## config.mk

```make
export PLATFORM = ihp-sg13g2
export DESIGN_NAME = sample_packer
export DESIGN_NICKNAME = d
export VERILOG_FILES = /design/src/rtl/sample_packer.sv
export SDC_FILE = /design/constraint.sdc
export NUM_CORES = 1
export LEC_CHECK = 0
export BUFFER_PORTS_ARGS = -buffer_cell sg13g2_buf_2
export CORE_UTILIZATION = 40
export CTS_CLUSTER_DIAMETER = 40
export DETAILED_ROUTE_END_ITERATION = 8
export RECOVER_POWER = 50
export SLEW_MARGIN = 20
export SYNTH_ARGS = -nofsm -noshare
export SYNTH_HDL_FRONTEND = slang
export SYNTH_SLANG_ARGS = --single-unit
```

## constraint.sdc

```tcl
create_clock -name clk -period 1.6 [get_ports clk]
set_input_delay 0.16 -clock clk [delete_from_list [all_inputs] [get_ports clk]]
set_output_delay 0.16 -clock clk [all_outputs]
set_load 0.01 [all_outputs]
```

## src/rtl/sample_packer.sv

```systemverilog
// ============================================================================
// Module   : sample_packer
// Purpose  : Capture stage behind the sample-rate divider. It synchronizes
//            16 asynchronous logic inputs. On each enabled tick it packs
//            1/2/4/8 consecutive samples into a 16-bit word. Completed words
//            are offered over a valid/ready handshake. A word that completes
//            while the output register is still occupied is dropped and
//            raises a sticky overflow flag.
// Ports    : clk        - system clock
//            rst_n      - asynchronous reset, active-low
//            enable     - capture enable
//            tick       - one-cycle sample strobe
//            mode       - channel mode (0:16ch x1, 1:8ch x2, 2:4ch x4, 3:2ch x8)
//            channels   - raw asynchronous inputs
//            out_data   - packed sample word
//            out_valid  - out_data holds an unconsumed word
//            out_ready  - consumer accepts the word on out_valid & out_ready
//            overflow   - sticky: at least one completed word was dropped
// Revision : 1.0 - initial release
// ============================================================================
`default_nettype none

module sample_packer #(
  parameter int SYNC_STAGES = 2
) (
  input  logic        clk,
  input  logic        rst_n,
  input  logic        enable,
  input  logic        tick,
  input  logic [1:0]  mode,
  input  logic [15:0] channels,
  output logic [15:0] out_data,
  output logic        out_valid,
  input  logic        out_ready,
  output logic        overflow
);

  logic [SYNC_STAGES-1:0][15:0] sync_ff;
  logic [15:0] sync;
  logic [1:0]  mode_q;
  logic [2:0]  cnt;
  logic [15:0] acc;

  logic [15:0] mask;
  logic [2:0]  last_cnt;
  logic [3:0]  shamt;
  logic [15:0] word;
  logic        fire;
  logic        complete;
  logic        load;

  // Synchronizer chain, free-running regardless of enable.
  always_ff @(posedge clk or negedge rst_n) begin
    if (!rst_n) begin
      sync_ff <= '0;
    end else begin
      sync_ff[0] <= channels;
      for (int i = 1; i < SYNC_STAGES; i++) begin
        sync_ff[i] <= sync_ff[i-1];
      end
    end
  end

  assign sync = sync_ff[SYNC_STAGES-1];

  // Field mask and final sample index for the latched mode.
  always_comb begin
    mask     = 16'hFFFF;
    last_cnt = 3'd0;
    case (mode_q)
      2'd0: begin mask = 16'hFFFF; last_cnt = 3'd0; end
      2'd1: begin mask = 16'h00FF; last_cnt = 3'd1; end
      2'd2: begin mask = 16'h000F; last_cnt = 3'd3; end
      default: begin mask = 16'h0003; last_cnt = 3'd7; end
    endcase
  end

  // Bit offset of sample k is N*k = (16*k) >> mode_q. The largest offset
  // is 14 (mode 3, k = 7), so four bits are enough.
  assign shamt    = 4'({cnt, 4'b0000} >> mode_q);
  assign word     = acc | ((sync & mask) << shamt);
  assign fire     = tick & enable;
  assign complete = fire & (cnt == last_cnt);
  // The output register can take a new word when empty or draining now.
  assign load     = complete & (~out_valid | out_ready);

  // Mode latch and packing accumulator.
  always_ff @(posedge clk or negedge rst_n) begin
    if (!rst_n) begin
      mode_q <= 2'd0;
      cnt    <= 3'd0;
      acc    <= 16'h0000;
    end else if (!enable) begin
      mode_q <= mode;
      cnt    <= 3'd0;
      acc    <= 16'h0000;
    end else if (fire) begin
      if (complete) begin
        cnt <= 3'd0;
        acc <= 16'h0000;
      end else begin
        cnt <= cnt + 3'd1;
        acc <= word;
      end
    end
  end

  // Output register and sticky overflow.
  always_ff @(posedge clk or negedge rst_n) begin
    if (!rst_n) begin
      out_data  <= 16'h0000;
      out_valid <= 1'b0;
      overflow  <= 1'b0;
    end else begin
      if (load) begin
        out_data  <= word;
        out_valid <= 1'b1;
      end else if (out_valid && out_ready) begin
        out_valid <= 1'b0;
      end

      if (!enable) begin
        overflow <= 1'b0;
      end else if (complete && !load) begin
        overflow <= 1'b1;
      end
    end
  end

endmodule

`default_nettype wire

```

Yosys cells after proc, flatten, opt, wreduce, memory -nomap -nowiden --
Index checks and enable logic that the tools add are counted.
Word-level totals: word-level logic and storage cells 40, register bits after elaboration 71, bits of input ports 23, output and inout bits 18
Operators by class: add/sub/neg operators 1, mux-type cells 12, equality and inequality tests 5, shift-type cells 2, bitwise gates (word level) 7, reduce and logical (&&, ||, !) cells 5
Operators with widths (count):
- 16-bit two-way mux | 3
- 16-bit one-hot mux with 3 select lines | 1
- 16-bit bitwise AND | 1
- 16-bit bitwise OR | 1
- 16-bit by 4-bit << shifter with 16-bit output | 1
- 3-bit two-way mux | 3
- 3-bit one-hot mux with 3 select lines | 1
- 7-bit by 2-bit right shift with 4-bit output | 1
- 1-bit two-way mux | 4
- 2-bit by 1-bit != test with 1-bit output (second input constant) | 2
- 3-bit by 1-bit adder with 3-bit output (second input constant) | 1
- 1-bit bitwise AND | 3
- 3-bit equality test | 1
- 2-bit by 1-bit equality test with 1-bit output (second input constant) | 1
- 2-bit equality test (second input constant) | 1
- 1-bit logical AND | 2
- 2-bit zero test | 1
- 2-bit nonzero test | 1
- 1-bit zero test | 1
- 1-bit NOT | 1
- 1-bit bitwise OR | 1

Longest topological paths before layout --
word-level depth 9, gate-level depth with buffers 8, depth with buffers taken out 5

Worst setup path after synthesis --
No wires, ideal clock.
path type register to register, from register cnt[2], to register out_data[11], setup slack 0.449 ns, period minus slack after synthesis 1.151 ns, arrival time 1.029 ns, setup time 0.122 ns, path buffers 3, stages on the path, launching flop included 9, path through dfrbpq_1 > xnor2_1 > nand4_1 > nand3_1 > buf_8 > and2_1 > buf_8 > buf_16 > mux2_1
On the way: longest elaborated chain between the ends 3, elaborated cells between the ends (all ways) 6
RTL lines:
- start, declared | line 41 | logic [2:0] cnt;
- start signal, assigned | line 102 | cnt <= cnt + 3'd1;
- 7-bit by 2-bit right shift with 4-bit output or 3-bit equality test (tied branches) | line 80, 83
- 16-bit by 4-bit << shifter with 16-bit output or 1-bit bitwise AND (tied branches) | line 81, 83
- 16-bit bitwise OR or 1-bit bitwise AND (tied branches) | line 81, 85
- end signal, assigned | line 116 | out_data <= word;
- end, declared | line 32 | output logic [15:0] out_data,
Several ways; a longest one is shown, not always the timed one. A chain may end at the register's enable or synchronous reset.

Worst setup path after layout --
from register mode_q[0], to register acc[2]
On the way: longest elaborated chain between the ends 8, elaborated cells between the ends (all ways) 14
RTL lines:
- start, declared | line 40 | logic [1:0] mode_q;
- start signal, assigned | line 94 | mode_q <= mode;
- 2-bit equality test (tied with other cells) | line 70 | case (mode_q)
- 16-bit one-hot mux with 3 select lines | line 70
- 16-bit bitwise AND | line 81 | assign word = acc | ((sync & mask) << shamt);
- 16-bit by 4-bit << shifter with 16-bit output | line 81
- 16-bit bitwise OR | line 81
- 16-bit two-way mux * | line 98 | if (complete) begin
- 16-bit two-way mux * | line 97 | end else if (fire) begin
- 16-bit two-way mux * | line 93 | end else if (!enable) begin
- end signal, assigned | line 103 | acc <= word;
- end, declared | line 42 | logic [15:0] acc;
Mark *: on every way between the ends. The rest lies on a longest branch, timed or not. The select of a mux whose other input is x is not followed.

==> impl_metrics.env <==
export IMPL_final_common_cell="dfrbpq_1"
export IMPL_clockBufferDepth=2
export IMPL_yosys_mux_area_fraction_pct=5.20
export IMPL_avgViaCountPerCell=5.85
export IMPL_seq_area_frac_synth_pct=66.4
export IMPL_status="finished, violations left"
export IMPL_start_util_pct=42.0
export IMPL_min_period_over_period_pct=85.1
export IMPL_cp_slowest_cell="dfrbpq_1"
export IMPL_drv_fanout=1
export IMPL_setup_viol=0
export IMPL_nFillCells=675
export IMPL_portBuffers=40
export IMPL_synth_comb_area_leader="compound AO/OA/AOI/OAI gates"
export IMPL_via_count=1943
export IMPL_synthXorXnorAreaFrac_pct=0.831
export IMPL_rsz0062_at_grt="no"
export IMPL_wl_per_cell_um=25.4
export IMPL_critPathRequiredTime_ns=1.80
export IMPL_wl_metal4_um=124
export IMPL_worstSkewPairLatency_ns=0.33
export IMPL_die_area_sq_mm=0.0223
export IMPL_synth_distinct_cells=26
export IMPL_cp_end_kind="register"
export IMPL_fp_dieW_um=149
export IMPL_hold_slack_ns=0.0281
export IMPL_cts_root_buf="buf_4"
export IMPL_setup_tns_ns=0
export IMPL_drc=0
export IMPL_drive_above_1_share_pct=18.1
export IMPL_grt_overflow_total=0
export IMPL_period_needed_ns=1.36
export IMPL_dr_pass1_iters=4
export IMPL_path_buf_inv=2
export IMPL_core_sq_mm=0.0125
export IMPL_worstMarginPinSlew_ns=0.312
export IMPL_critPathLaunchType="register"
export IMPL_nWellTaps=0
export IMPL_wl_metal3_um=3540
export IMPL_grt_pass1_wl_um=13600
export IMPL_ant_nets=0
export IMPL_postCtsHoldBufs=16
export IMPL_place_congestion=0.477
export IMPL_dr_first_iter_drc_count=68
export IMPL_ir_worst_vdd_v=0.00510
export IMPL_slew_violations=0
export IMPL_crit_path_cell_trace="buf_1, buf_1, nand3_1, nor2_1, a21o_1, a21oi_1, nor3_1"
export IMPL_p_leak_nw=428
export IMPL_slowest_delay_ns=0.25
export IMPL_path_clk_slew_ns=0.03
export IMPL_p_total_mw=4.56
export IMPL_slew_headroom_pct=87.6
export IMPL_critical_path_top_delay_family="buffers and inverters"
export IMPL_cts_resized=0
export IMPL_antenna_found_initial=0
export IMPL_wirelength_metal2_um=4750
export IMPL_cts_tree="done"
export IMPL_powerDensity_mw_per_mm2=718
export IMPL_synth_compound_area_share_pct=12.8
export IMPL_cts_buffers_inserted=17
export IMPL_synthCells=233
export IMPL_yosys_area_share_simple_pct=11.2
export IMPL_timing_max_cap_violations=0
export IMPL_grt_pass1_vias=2115
export IMPL_cts_max_level=4
export IMPL_routed_wirelength_um=8420
export IMPL_syn_avg_cell_area_sq_um=22.5
export IMPL_die_y_um=149
export IMPL_path_class="register to register"
export IMPL_highest_layer="Metal4"
export IMPL_numClockSinks=71
export IMPL_synth_net_count=256
export IMPL_ios=41
export IMPL_hp_class="input pin to register"
export IMPL_final_nets=348
export IMPL_synth_seq_cells=71
export IMPL_yosysWarnings=1
export IMPL_violations="fanout limit"
export IMPL_layout_common_cells="dfrbpq_1 (71), buf_2 (41), buf_1 (28)"
export IMPL_cts_setup_buffers=0
export IMPL_grt_max_degree=17
export IMPL_track_usage_pct=5.62
export IMPL_crit_path_max_fanout=6
export IMPL_netlist_area_sq_mm=0.00524
export IMPL_rows=29
export IMPL_dp_final_hpwl_um=6140
export IMPL_path_common_cell="buf_1"
export IMPL_final_hold_viol_count=0
export IMPL_antenna_cells=0
export IMPL_area_growth_pct=21.4
export IMPL_fmax_ghz=0.734
export IMPL_critical_path_arrival_ns=1.56
export IMPL_fin_skew_ns=0.00280
Yosys cell counts:
master    number  area share [%]
dfrbpq_1      71              66
nand3b_1       2            0.48
and2_1        14             2.4
mux2_1        15             5.2
nor2_2         1            0.21
nand4_1        1            0.21
nor3_1         8             1.4
nand3_1        8             1.4
buf_2          4            0.69
nand2_1        6            0.83
xnor2_1        2            0.55
buf_8          2            0.90
buf_1          6            0.83
nor2_1        14             1.9
buf_16         1            0.87
a21o_1        26             6.3
or2_1          1            0.17
a21oi_1       23             4.0
a221oi_1       3            0.83
a22oi_1        3            0.62
o21ai_1        6             1.0
inv_1          3            0.31
nor2b_2        1            0.24
xor2_1         1            0.28
nor2b_1        7             1.2
nand2b_1       4            0.69
flip-flops by register name, indices dropped and copies added, names as in the netlist:
name / count
mode_q: 2
out_valid: 1
overflow: 1
out_data: 16
sync: 16
sync_ff: 16
acc: 16
cnt: 3
worst reg2reg max path: cells and delay by family, from the launching register on:
family | cells | stage delay [ns]
buffers and inverters | 2 | 0.36
AND/OR/NAND/NOR | 3 | 0.35
AO/OA/AOI/OAI | 2 | 0.26
flip-flops | 1 | 0.25
through the flow:
step                      instance area, sq um  worst slack (ns)  util [%]  cells
after CTS                                 6350             0.253      50.9    331
after floorplan                           5240             0.449         -    233
after global placement                    5650             0.272      45.3    289
final                                     6360             0.238      51.0    332
after global routing                      6360             0.128      51.0    332
after detailed placement                  5650             0.280      45.3    289
per-layer routing:
| metal | vias up | GRT usage [%] |
|---|---|---|
| Metal1 | 1063 | - |
| Metal2 | 846 | 14.3 |
| Metal3 | 34 | 8.81 |
| Metal4 | 0 | 0 |
| Metal5 | - | 0 |
where the power goes:
| group | switching [mW] | internal [mW] |
|---|---|---|
| clock network | 0.467 | 0.769 |
| registers | 0.0853 | 2.70 |
| logic | 0.259 | 0.280 |
area by class of cell:
cell class	instances	area, sq um	share of cell area, %
Clock inverter	9	49.0	0.770
Sequential cell	71	3480	54.7
Clock buffer	17	392	6.16
Multi-Input combinational cell	146	1570	24.7
Timing Repair Buffer	86	853	13.4
Inverter	3	16.3	0.257
path summary, 6_finish.rpt:
kind                       depth (start not counted)        from     endpoint  slack [ns]
max reg2reg                                        7   mode_q[0]       acc[2]        0.24
min                                                2     mode[1]    mode_q[1]        0.03
min in group asynchronous                          1       rst_n  sync_ff[13]        0.13
min reg2reg                                        0  sync_ff[4]      sync[4]        0.19
max                                                7   mode_q[0]       acc[2]        0.24
max in group asynchronous                          3       rst_n    out_valid        0.94
cell families (layout without fill, tap and decap cells):
| kind of cell | after synthesis | in the layout |
|---|---|---|
| xor+xnor | 3 | 3 |
| buf+inv | 16 | 115 |
| mux | 15 | 15 |
| simple gates | 67 | 67 |
| compound gates | 61 | 61 |
| flops | 71 | 71 |
(Power assumes the default switching activity.)
